[config.mk]
export PLATFORM = ihp-sg13g2
export DESIGN_NAME = ppu_stream
export DESIGN_NICKNAME = d
export VERILOG_FILES = /design/src/rtl/ppu_stream.sv
export SDC_FILE = /design/constraint.sdc
export NUM_CORES = 1
export LEC_CHECK = 0
export ABC_AREA = 0
export BUFFER_PORTS_ARGS = -buffer_cell sg13g2_buf_2
export CAP_MARGIN = 10
export CORE_ASPECT_RATIO = 1.5
export CORE_MARGIN = 24
export CORE_UTILIZATION = 55
export CTS_CLUSTER_SIZE = 8
export DETAILED_ROUTE_END_ITERATION = 10
export MAX_ROUTING_LAYER = Metal4
export PLACE_DENSITY = 0.8
export SETUP_SLACK_MARGIN = 0.4
export SLEW_MARGIN = 20
export SYNTH_ARGS = -nofsm -noshare
export SYNTH_HDL_FRONTEND = slang
export SYNTH_SLANG_ARGS = --single-unit
[constraint.sdc]
create_clock -name clk -period 1.99 [get_ports clk]
set_input_delay 0.2985 -clock clk [delete_from_list [all_inputs] [get_ports clk]]
set_output_delay 0.2985 -clock clk [all_outputs]
set_load 0.05 [all_outputs]
[src/rtl/ppu_stream.sv]
// Streaming pixel generator: an input FIFO feeding a one-deep output register,
// with an IDLE/ACTIVE frame sequencer producing test patterns or passthrough pixels.
module ppu_stream #(
  parameter int H_PIXELS   = 32,
  parameter int V_LINES    = 32,
  parameter int PIX_W      = 8,
  parameter int FIFO_DEPTH = 32
) (
  input  logic                          clk,
  input  logic                          rst,
  input  logic                          sync,
  input  logic [2:0]                    mode,
  input  logic [PIX_W-1:0]              in_data,
  input  logic                          in_valid,
  output logic                          in_ready,
  output logic [PIX_W-1:0]              out_data,
  output logic                          out_valid,
  input  logic                          out_ready,
  output logic [$clog2(FIFO_DEPTH):0]   fifo_level,
  output logic [7:0]                    frame_count
);

  localparam int AW = $clog2(FIFO_DEPTH);
  localparam int LW = AW + 1;
  localparam int HW = $clog2(H_PIXELS);
  localparam int VW = $clog2(V_LINES);
  localparam logic [HW-1:0] H_LAST = HW'(H_PIXELS - 1);
  localparam logic [VW-1:0] V_LAST = VW'(V_LINES - 1);
  localparam logic [LW-1:0] LVL_FULL = LW'(FIFO_DEPTH);

  typedef enum logic {IDLE, ACTIVE} state_t;

  state_t                  state;
  logic [PIX_W-1:0]        mem [FIFO_DEPTH];
  logic [AW-1:0]           wr_ptr;
  logic [AW-1:0]           rd_ptr;
  logic [HW-1:0]           h_cnt;
  logic [VW-1:0]           v_cnt;
  logic [PIX_W-1:0]        pix_p0;
  logic                    vld_p0;
  logic                    fifo_has;
  logic                    pix_avail;
  logic                    load;
  logic                    push;
  logic                    pop;
  logic [PIX_W-1:0]        next_pix;

  // Pattern generator; h/v/frame are pre-sized to PIX_W so XOR and the mode-2 sum wrap naturally.
  function automatic logic [PIX_W-1:0] gen_pixel(
    input logic [2:0]       m,
    input logic [PIX_W-1:0] hx,
    input logic [PIX_W-1:0] vx,
    input logic [PIX_W-1:0] fx,
    input logic [PIX_W-1:0] head,
    input logic             have_head
  );
    logic [PIX_W-1:0] pix;
    case (m)
      3'd0:    pix = head;
      3'd1:    pix = hx ^ vx;
      3'd2:    pix = (vx + fx) ^ hx;
      3'd3:    pix = {PIX_W{hx[3] ^ vx[3]}};
      3'd4:    pix = have_head ? head : (hx ^ vx);
      default: pix = '0;
    endcase
    return pix;
  endfunction

  assign in_ready  = (fifo_level != LVL_FULL);
  assign fifo_has  = (fifo_level != '0);
  assign push      = in_valid && in_ready;
  assign pix_avail = (mode != 3'd0) || fifo_has;
  assign load      = (!vld_p0 || out_ready) && (state == ACTIVE) && pix_avail;
  assign pop       = load && ((mode == 3'd0) || (mode == 3'd4)) && fifo_has;
  assign next_pix  = gen_pixel(mode, PIX_W'(h_cnt), PIX_W'(v_cnt), PIX_W'(frame_count),
                               mem[rd_ptr], fifo_has);

  always_ff @(posedge clk) begin
    if (push) mem[wr_ptr] <= in_data;
  end

  always_ff @(posedge clk) begin
    if (rst) begin
      wr_ptr     <= '0;
      rd_ptr     <= '0;
      fifo_level <= '0;
    end else begin
      if (push) wr_ptr <= wr_ptr + 1'b1;
      if (pop)  rd_ptr <= rd_ptr + 1'b1;
      case ({push, pop})
        2'b10:   fifo_level <= fifo_level + 1'b1;
        2'b01:   fifo_level <= fifo_level - 1'b1;
        default: fifo_level <= fifo_level;
      endcase
    end
  end

  // Sequencer: sync restarts the raster but never bumps the frame counter.
  always_ff @(posedge clk) begin
    if (rst) begin
      state       <= IDLE;
      h_cnt       <= '0;
      v_cnt       <= '0;
      frame_count <= '0;
    end else begin
      case (state)
        IDLE: begin
          if (sync) state <= ACTIVE;
        end
        ACTIVE: begin
          if (sync) begin
            h_cnt <= '0;
            v_cnt <= '0;
          end else if (load) begin
            if (h_cnt == H_LAST) begin
              h_cnt <= '0;
              if (v_cnt == V_LAST) begin
                v_cnt       <= '0;
                frame_count <= frame_count + 8'd1;
              end else begin
                v_cnt <= v_cnt + 1'b1;
              end
            end else begin
              h_cnt <= h_cnt + 1'b1;
            end
          end
        end
        default: state <= IDLE;
      endcase
    end
  end

  // Stage p0: output register; an accepted beat with nothing new behind it clears valid.
  always_ff @(posedge clk) begin
    if (rst) begin
      vld_p0 <= 1'b0;
      pix_p0 <= '0;
    end else if (load) begin
      vld_p0 <= 1'b1;
      pix_p0 <= next_pix;
    end else if (out_ready) begin
      vld_p0 <= 1'b0;
    end
  end

  assign out_data  = pix_p0;
  assign out_valid = vld_p0;

endmodule

### Yosys cells after proc, flatten, opt, wreduce, memory -nomap -nowiden

Memory sizes are Yosys's and may differ from the RTL's. A register that Yosys moved wholly into a read port is not among the register bits.
Index checks and enable logic that the tools add are counted.

| cells by class | value |
|---|---|
| add/sub/neg operators | 8 |
| equal/unequal tests | 9 |
| mux-type cells | 18 |
| bitwise operators | 4 |
| reduce and logical (&&, ||, !) cells | 19 |

Operators by type and width:

| operator | number |
|---|---|
| 5-bit 2-to-1 mux | 9 |
| 8-bit case mux with 5 select lines | 1 |
| 5-bit by 1-bit adder with 5-bit output, second input constant | 4 |
| 6-bit case mux with 2 select lines | 1 |
| 5-bit equality test, second input constant | 2 |
| 5-bit by 8-bit adder with 8-bit output | 1 |
| 8-bit by 1-bit adder with 8-bit output, second input constant | 1 |
| 8-bit 2-to-1 mux | 1 |
| 2-bit nonzero test | 4 |
| 8-bit by 5-bit XOR with 8-bit output | 1 |
| 6-bit by 1-bit adder with 6-bit output, second input constant | 1 |
| 3-bit by 2-bit equality test with 1-bit output, second input constant | 2 |
| 1-bit 2-to-1 mux | 6 |
| 6-bit != test, second input constant | 1 |
| 6-bit nonzero test | 1 |
| 6-bit by 1-bit subtractor with 6-bit output, second input constant | 1 |
| 1-bit logical AND | 5 |
| 5-bit AND reduction | 1 |
| 5-bit XOR | 1 |
| 3-bit by 1-bit equality test with 1-bit output, second input constant | 1 |
| 3-bit equality test, second input constant | 1 |
| 3-bit zero test | 1 |
| 1-bit logical OR | 3 |
| 3-bit AND reduction | 1 |
| 7 further kinds | 7 |

| word-level totals | value |
|---|---|
| bits in registers | 44 |
| RAM bits | 256 |
| input bits | 16 |
| output and inout port bits | 24 |
| word-level logic and storage cells | 68 |
| memories | 1 |

Memories:

| memory | words | width | rd ports | clocked after Yosys merged registers in | write ports | RTL line | text |
|---|---|---|---|---|---|---|---|
| mem | 32 | 8 | 1 | 1 | 1 | 34 | `logic [PIX_W-1:0] mem [FIFO_DEPTH];` |

### Depth between registers and ports, before layout

Gate-level depths: netlist of the first run.

| logic depth | value |
|---|---|
| depth in word-level cells | 8 |
| gate-level depth with buffers | 10 |
| gate-level depth less buffers | 6 |

### Least setup slack after synthesis of the first run

No wires, ideal clock.

| timing path | value |
|---|---|
| kind | register to register |
| start point | register fifo_level[1] |
| end point | memory mem[29][0] |
| library setup time | 0.118 ns |
| data arrival time | 1.580 ns |
| required time | 1.872 ns |
| path slack | 0.292 ns |
| cell stages (with the launch flop) | 11 |
| buffers on the path | 4 |
| clock period less this slack | 1.698 ns |
| path through | dfrbpq_1 -> or4_1 -> buf_8 -> or3_2 -> and2_1 -> buf_8 -> and3_1 -> buf_4 -> nand4_1 -> buf_8 -> mux2_1 |

| on the way | value |
|---|---|
| word-level cells in the longest chain between the ends | 4 |

RTL lines:

| what | RTL line | text |
|---|---|---|
| from (decl) | 19 | `output logic [$clog2(FIFO_DEPTH):0] fifo_level,` |
| from (signal assigned) | 91 | `2'b10: fifo_level <= fifo_level + 1'b1;` |
| from (signal assigned) | 92 | `2'b01: fifo_level <= fifo_level - 1'b1;` |
| from (signal assigned) | 93 | `default: fifo_level <= fifo_level;` |
| 6-bit != test | 69 | `assign in_ready = (fifo_level != LVL_FULL);` |
| named net in_ready | 15 | `output logic in_ready,` |
| 1-bit logical AND | 71 | `assign push = in_valid && in_ready;` |
| 1-bit 2-to-1 mux | 79 | `if (push) mem[wr_ptr] <= in_data;` |
| 1-bit 2-to-1 mux (not written as such) | 79 |  |
| to (decl) | 34 |  |

The timed path passes the listed nets, and every way through them passes these cells.

### Final worst setup path of the first run

| timing path | value |
|---|---|
| start point | register fifo_level[2] |
| end point | memory mem[27][0] |

| on the way | value |
|---|---|
| word-level cells in the longest chain between the ends | 4 |

RTL lines:

| what | RTL line |
|---|---|
| 6-bit != test | 69 |
| 1-bit logical AND | 71 |
| 1-bit 2-to-1 mux | 79 |
| 1-bit 2-to-1 mux (not written as such) | 79 |

No other way between the ends.

==> flow_summary.json, run 1 <==
{
  "status": "finished, final reports clean",
  "power.net_switching_w": 0.00227,
  "fin_crit_sh": 0.779,
  "wl_per_cell_um": 32.3,
  "switching_share": 0.155,
  "layout_setup_ws_ns": 0.439,
  "initial_utilization": 0.561,
  "port_buffers": 39,
  "crit_fanout": 8,
  "clockPowerShare": 0.344,
  "hold_viol_final": 0,
  "areaGrowthSynthToFinish_pct": 17.1,
  "synth_commonest_cells": "dfrbpq_1, mux2_1, mux4_1",
  "place_congestion": 0.579,
  "vias_per_cell": 6.28,
  "insertedDiodeCount": 0,
  "grt_pass1_vias": 9969,
  "ctsRootBufferMaster": "buf_8",
  "syn_area_per_cell_um2": 23.9,
  "combinationalPowerShare": 0.055,
  "setup-tns-final_ns": 0,
  "cts_tree": "done",
  "die-area_um2": 74200,
  "cap_viol_max_count": 0,
  "drv_slew": 0,
  "core_area_um2": 49000,
  "period_needed_ns": 1.55,
  "fin_nets": 1558,
  "ant_nets": 0,
  "power.internal_w": 0.0124,
  "seq_power_share": 0.602,
  "yosys-top-cells-area": "dfrbpq_1, mux2_1, mux4_1",
  "clock_skew_ns": 0.00682,
  "rows": 71,
  "yosysTopAreaCell": "dfrbpq_1",
  "cp-start-kind": "flip-flop",
  "die_x_um": 230,
  "rsz0062_at_grt": "yes",
  "dp.final_hpwl_um": 37000,
  "tightest_slew_ns": 0.398,
  "holdBufCountCts": 0,
  "p_per_area_nw_per_um2": 457,
  "p_leak_nw": 1280,
  "clk_transition_reported_paths_ns": 0.03,
  "synth_warnings": 1,
  "critPathCaptureType": "flip-flop",
  "setup_viol": 0,
  "wirelength_um": 49800,
  "yosysMostFrequentCell": "dfrbpq_1",
  "io_pins": 40,
  "synth_cells": 1150,
  "grt.total_usage": 0.121,
  "drive_gt1_frac": 0.113,
  "drtPass1Iterations": 4,
  "die_y_um": 322,
  "slew-limit-headroom": 0.841,
  "final_util": 0.657,
  "critical_path_required_ns": 2.17,
  "grt-ovfl-total": 0,
  "antenna_found_initial": 0,
  "drc": 0,
  "clk_path_buf_depth": 3,
  "hp-class": "input port to flip-flop",
  "taps": 0,
  "vdd_drop_max_uv": 3790,
  "netlist_area_um2": 27500,
  "via_count": 9684,
  "hold_slack_ns": 0.187,
  "cts_htree_levels": 3,
  "grt_max_degree": 9,
  "grt_pass1_wl_um": 74600,
  "drt_iter0_drc": 600,
  "drv_fanout": 0,
  "synth_flop_cell": "dfrbpq_1",
  "ys_ff_latch": 305,
  "path_class": "flip-flop to flip-flop",
  "pre_cts_slack_ns": 0.129,
  "max_freq_ghz": 0.645,
  "ys_seq_area_frac": 0.544,
  "cts_sinks": 305,
  "ys_types": 33,
  "netlist.area_leader.share": 0.544,
  "clock_latency_ns": 0.30,
  "nFillCells": 2133,
  "arrival_ns": 1.73,
  "cts_made_buffers": 48
}
area by class of cell:
class,instances,area (µm²),share of cell area
Clock buffer,50,2070,0.0644
Clock inverter,1,5.44,0.000169
Inverter,23,127,0.00395
Multi-Input combinational cell,691,11100,0.346
Sequential cell,305,15000,0.465
Tie cell,305,2210,0.0688
Timing Repair Buffer,168,1650,0.0514
power by group through the flow:
stage	registers (W)	clock network [W]	logic, W
2_1_floorplan	0.00888	0	0.000570
4_1_cts	0.00884	0.00508	0.000781
6_report	0.00884	0.00505	0.000802
3_3_place_gp	0.00889	0	0.000749
3_5_place_dp	0.00890	0	0.000760
5_1_grt	0.00886	0.00528	0.000871
cell families (layout without fill, tap and decap cells):
logic type	Yosys count	in the layout	synth area share
other	1	305	0.000264
xor gates and xnor gates	28	28	0.0148
AOI/OAI and AO/OA	69	69	0.0247
DFF	305	305	0.544
muxes	360	360	0.286
buffers and inverters	153	242	0.0540
and+or+nand+nor	234	234	0.0768
cells in the final DEF (no fill, tap or decap), types with 8 or more instances in the layout:
cell type / Yosys / layout
tiehi: 1 / 305
dfrbpq_1: 305 / 297
mux2_1: 294 / 294
buf_1: 64 / 84
mux4_1: 66 / 66
buf_2: 32 / 57
nor2_1: 53 / 51
buf_16: 0 / 41
a21oi_1: 34 / 34
nand2_1: 41 / 27
nand3_1: 26 / 26
buf_8: 12 / 24
inv_1: 23 / 23
nor3_1: 23 / 21
o21ai_1: 21 / 21
nand4_1: 20 / 20
xnor2_1: 19 / 19
nand2_2: 1 / 15
nand2b_1: 13 / 13
buf_4: 22 / 12
xor2_1: 9 / 9
nor2b_1: 10 / 8
dfrbpq_2: 0 / 8
worst max-delay path: stages, from the launching register on:
cell      delay [ns]
dfrbpq_2        0.20
or4_1           0.15
or3_2           0.13
nand2_2         0.13
buf_1           0.11
nor4_1          0.14
buf_1           0.33
mux2_1          0.23
per-stage QoR:
step / instances / power (W) / instance area, µm²
after global placement: 1475 / 0.00964 / 29600
after detailed placement: 1475 / 0.00966 / 29600
final: 1543 / 0.0147 / 32200
after global routing: 1543 / 0.0150 / 32200
after floorplan: 1454 / 0.00945 / 29700
after CTS: 1534 / 0.0147 / 31900
worst paths after layout:
check / end / slack [ns] / from / cells after the start
hold / removal: v_cnt[4]$_SDFFE_PP0P_ / 0.19 / rst / 2
setup reg to reg: mem[27][0]$_DFFE_PP_ / 0.44 / fifo_level[2]$_SDFFE_PP0P_ / 7
hold reg to reg: mem[4][3]$_DFFE_PP_ / 0.31 / mem[4][3]$_DFFE_PP_ / 1
setup / recovery: mem[27][0]$_DFFE_PP_ / 0.44 / fifo_level[2]$_SDFFE_PP0P_ / 7
registers in the layout (all words and copies together), names as in the netlist, named ones only:
| signal | count |
|---|---|
| v_cnt | 5 |
| wr_ptr | 5 |
| rd_ptr | 5 |
| mem | 256 |
| out_valid | 1 |
| fifo_level | 6 |
| out_data | 8 |
| h_cnt | 5 |
| frame_count | 8 |
| state | 1 |
what timing repair did:
item                       CTS  global route
setup endpoints to repair  240           233
gates resized for setup     19            38
pin swaps                    7             7
gates cloned                 0             0
setup buffers                8             9
metal layers:
layer | routed length, µm | global-route usage | up-vias
Metal5 | 0 | - | -
Metal4 | 1960 | 0.00358 | 0
Metal3 | 18800 | 0.117 | 238
Metal2 | 29100 | 0.244 | 4535
Metal1 | - | - | 4911
(Power assumes the default switching activity.)
==> run 2: changes to the inputs <==
Clock period 1.99 ns to 1.5 ns, I/O delays scaled along.
==> flow_summary.json, run 2 (synthesis results as in run 1) <==
{
  "cp-start-kind": "flip-flop",
  "grt_pass1_wl_um": 78800,
  "arrival_ns": 1.61,
  "clk_transition_reported_paths_ns": 0.03,
  "clock_skew_ns": 0.00781,
  "power.net_switching_w": 0.00309,
  "seq_area_um2": 15000,
  "antenna_found_initial": 0,
  "io_pins": 40,
  "path_class": "flip-flop to flip-flop",
  "worstSetupEndpoint": "mem[29][0]$_DFFE_PP_",
  "power_w": 0.0196,
  "wl_per_cell_um": 32.2,
  "final_common_cell": "tiehi",
  "period_needed_ns": 1.42,
  "wirelength_um": 52400,
  "drv_slew": 0,
  "max_freq_ghz": 0.703,
  "drtPass1Iterations": 5,
  "rows": 71,
  "drv_fanout": 0,
  "critPathCaptureType": "flip-flop",
  "tightest_slew_ns": 0.358,
  "clockPowerShare": 0.344,
  "die_y_um": 322,
  "multi_input_area_um2": 11300,
  "cts_tree": "done",
  "critPathMaxStageDelay_ns": 0.21,
  "final_util": 0.698,
  "setup_viol": 0,
  "fin_crit_sh": 0.949,
  "reg2reg_to": "mem[29][0]$_DFFE_PP_",
  "p_per_area_nw_per_um2": 575,
  "ff2ff_path_depth": 8,
  "setup-tns-final_ns": 0,
  "clk_path_buf_depth": 3,
  "rsz0062_at_grt": "yes",
  "core_area_um2": 49000,
  "grt.total_usage": 0.127,
  "power.internal_w": 0.0165,
  "drive_gt1_frac": 0.172,
  "crit_chain": "or4_1 > or3_2 > and2_2 > and3_2 > buf_8 > nand4_1 > buf_8 > mux2_1",
  "switching_share": 0.157,
  "initial_utilization": 0.561,
  "r2r_setup_slack_ns": 0.08,
  "mostFrequentLayoutCells": "tiehi, mux2_1, dfrbpq_1",
  "seq_power_share": 0.596,
  "cts_htree_levels": 3,
  "p_leak_nw": 1220,
  "via_count": 10100,
  "ant_nets": 0,
  "vias_per_cell": 6.24,
  "rr_startpoint": "fifo_level[1]$_SDFFE_PP0P_",
  "cpMostUsedCell": "buf_8",
  "status": "finished, final reports clean",
  "path_delay_family": "simple AND/OR/NAND/NOR gates",
  "combinationalPowerShare": 0.060,
  "taps": 0,
  "clock_latency_ns": 0.32,
  "dp.final_hpwl_um": 37800,
  "final_cell_count_no_fill": 1625,
  "ctsRootBufferMaster": "buf_8",
  "die_x_um": 230,
  "grt-ovfl-total": 0,
  "crit_fanout": 8,
  "largest_reg_flops": 256,
  "areaGrowthSynthToFinish_pct": 24.4,
  "nFillCells": 1932,
  "slowest_stage": "or4_1",
  "critical_path_required_ns": 1.69,
  "fin_nets": 1640,
  "cp.depth": 8,
  "pre_cts_slack_ns": 0.00394,
  "regMostFlops": "mem",
  "cts_made_buffers": 48,
  "hp-class": "input port to flip-flop",
  "drc": 0,
  "numPlacedInstances": 1518,
  "hold_viol_final": 0,
  "vdd_drop_max_uv": 6020,
  "startpoint": "fifo_level[1]$_SDFFE_PP0P_",
  "cts_sinks": 305,
  "insertedDiodeCount": 0,
  "place_congestion": 0.576,
  "grt_max_degree": 9,
  "slew-limit-headroom": 0.857,
  "drt_iter0_drc": 588,
  "port_buffers": 39,
  "path_buf_inv": 2,
  "layout_setup_ws_ns": 0.0768,
  "cap_viol_max_count": 0,
  "die-area_um2": 74200,
  "grt_pass1_vias": 10500
}
## run 2: cell types whose count changed in the layout (fill, tap and decap cells not counted), sizes merged
| cell | change |
|---|---|
| buf | +82 |
## run 2: worst register-to-register path, stage by stage (launching register included)
cell	delay [ns]
dfrbpq_2	0.18
or4_1	0.21
or3_2	0.20
and2_2	0.13
and3_2	0.13
buf_8	0.09
nand4_1	0.07
buf_8	0.12
mux2_1	0.16
## run 2: per-layer routing
layer	GRT usage	wire length (µm)	up-vias
Metal1	-	-	5086
Metal2	0.256	30200	4709
Metal3	0.122	19500	338
Metal4	0.00529	2710	0
Metal5	-	0	-
## run 2: worst min-delay path by stage
stage,startpoint,to,depth (start not counted)
2_1_floorplan,rd_ptr[4]$_SDFFE_PP0P_,flip-flop,2
3_5_place_dp,out_valid$_SDFFE_PP0P_,out_valid$_SDFFE_PP0P_,2
3_3_place_gp,out_valid$_SDFFE_PP0P_,out_valid$_SDFFE_PP0P_,2
4_1_cts,rst,v_cnt[2]$_SDFFE_PP0P_,2
5_1_grt,rst,v_cnt[2]$_SDFFE_PP0P_,2
6_report,rst,v_cnt[0]$_SDFFE_PP0P_,2
## run 2: cell type report
| class | instances | share of cell area |
|---|---|---|
| flip-flops and latches | 305 | 0.438 |
| multi-input cells | 691 | 0.331 |
| repair buffers | 250 | 0.101 |
| tie cells | 305 | 0.0648 |
| clock buffers | 50 | 0.0606 |
| inverters | 23 | 0.00377 |
| clock inverters | 1 | 0.000159 |
## run 2: what timing repair did
action                                  4_1_cts  5_1_grt
pin swaps                                    29       37
gates resized for setup                      80       62
setup buffers                                34       22
endpoints found under the setup margin      309      309
hold buffers                                  0        0
## run 2: power groups by stage
| stage | clock [W] | combinational [W] | sequential (W) |
|---|---|---|---|
| CTS | 0.00677 | 0.00111 | 0.0117 |
| detailed placement | 0 | 0.00104 | 0.0118 |
| global placement | 0 | 0.00102 | 0.0118 |
| finish | 0.00675 | 0.00118 | 0.0117 |
| floorplan | 0 | 0.000767 | 0.0118 |
| global route | 0.00705 | 0.00127 | 0.0117 |
## run 2: per-stage QoR
step           hold slack, ns  area (µm²)
3_5_place_dp            0.303       30600
4_1_cts                0.0527       33600
3_3_place_gp            0.307       30600
2_1_floorplan           0.288       30000
6_report               0.0811       34200
5_1_grt                0.0435       34200
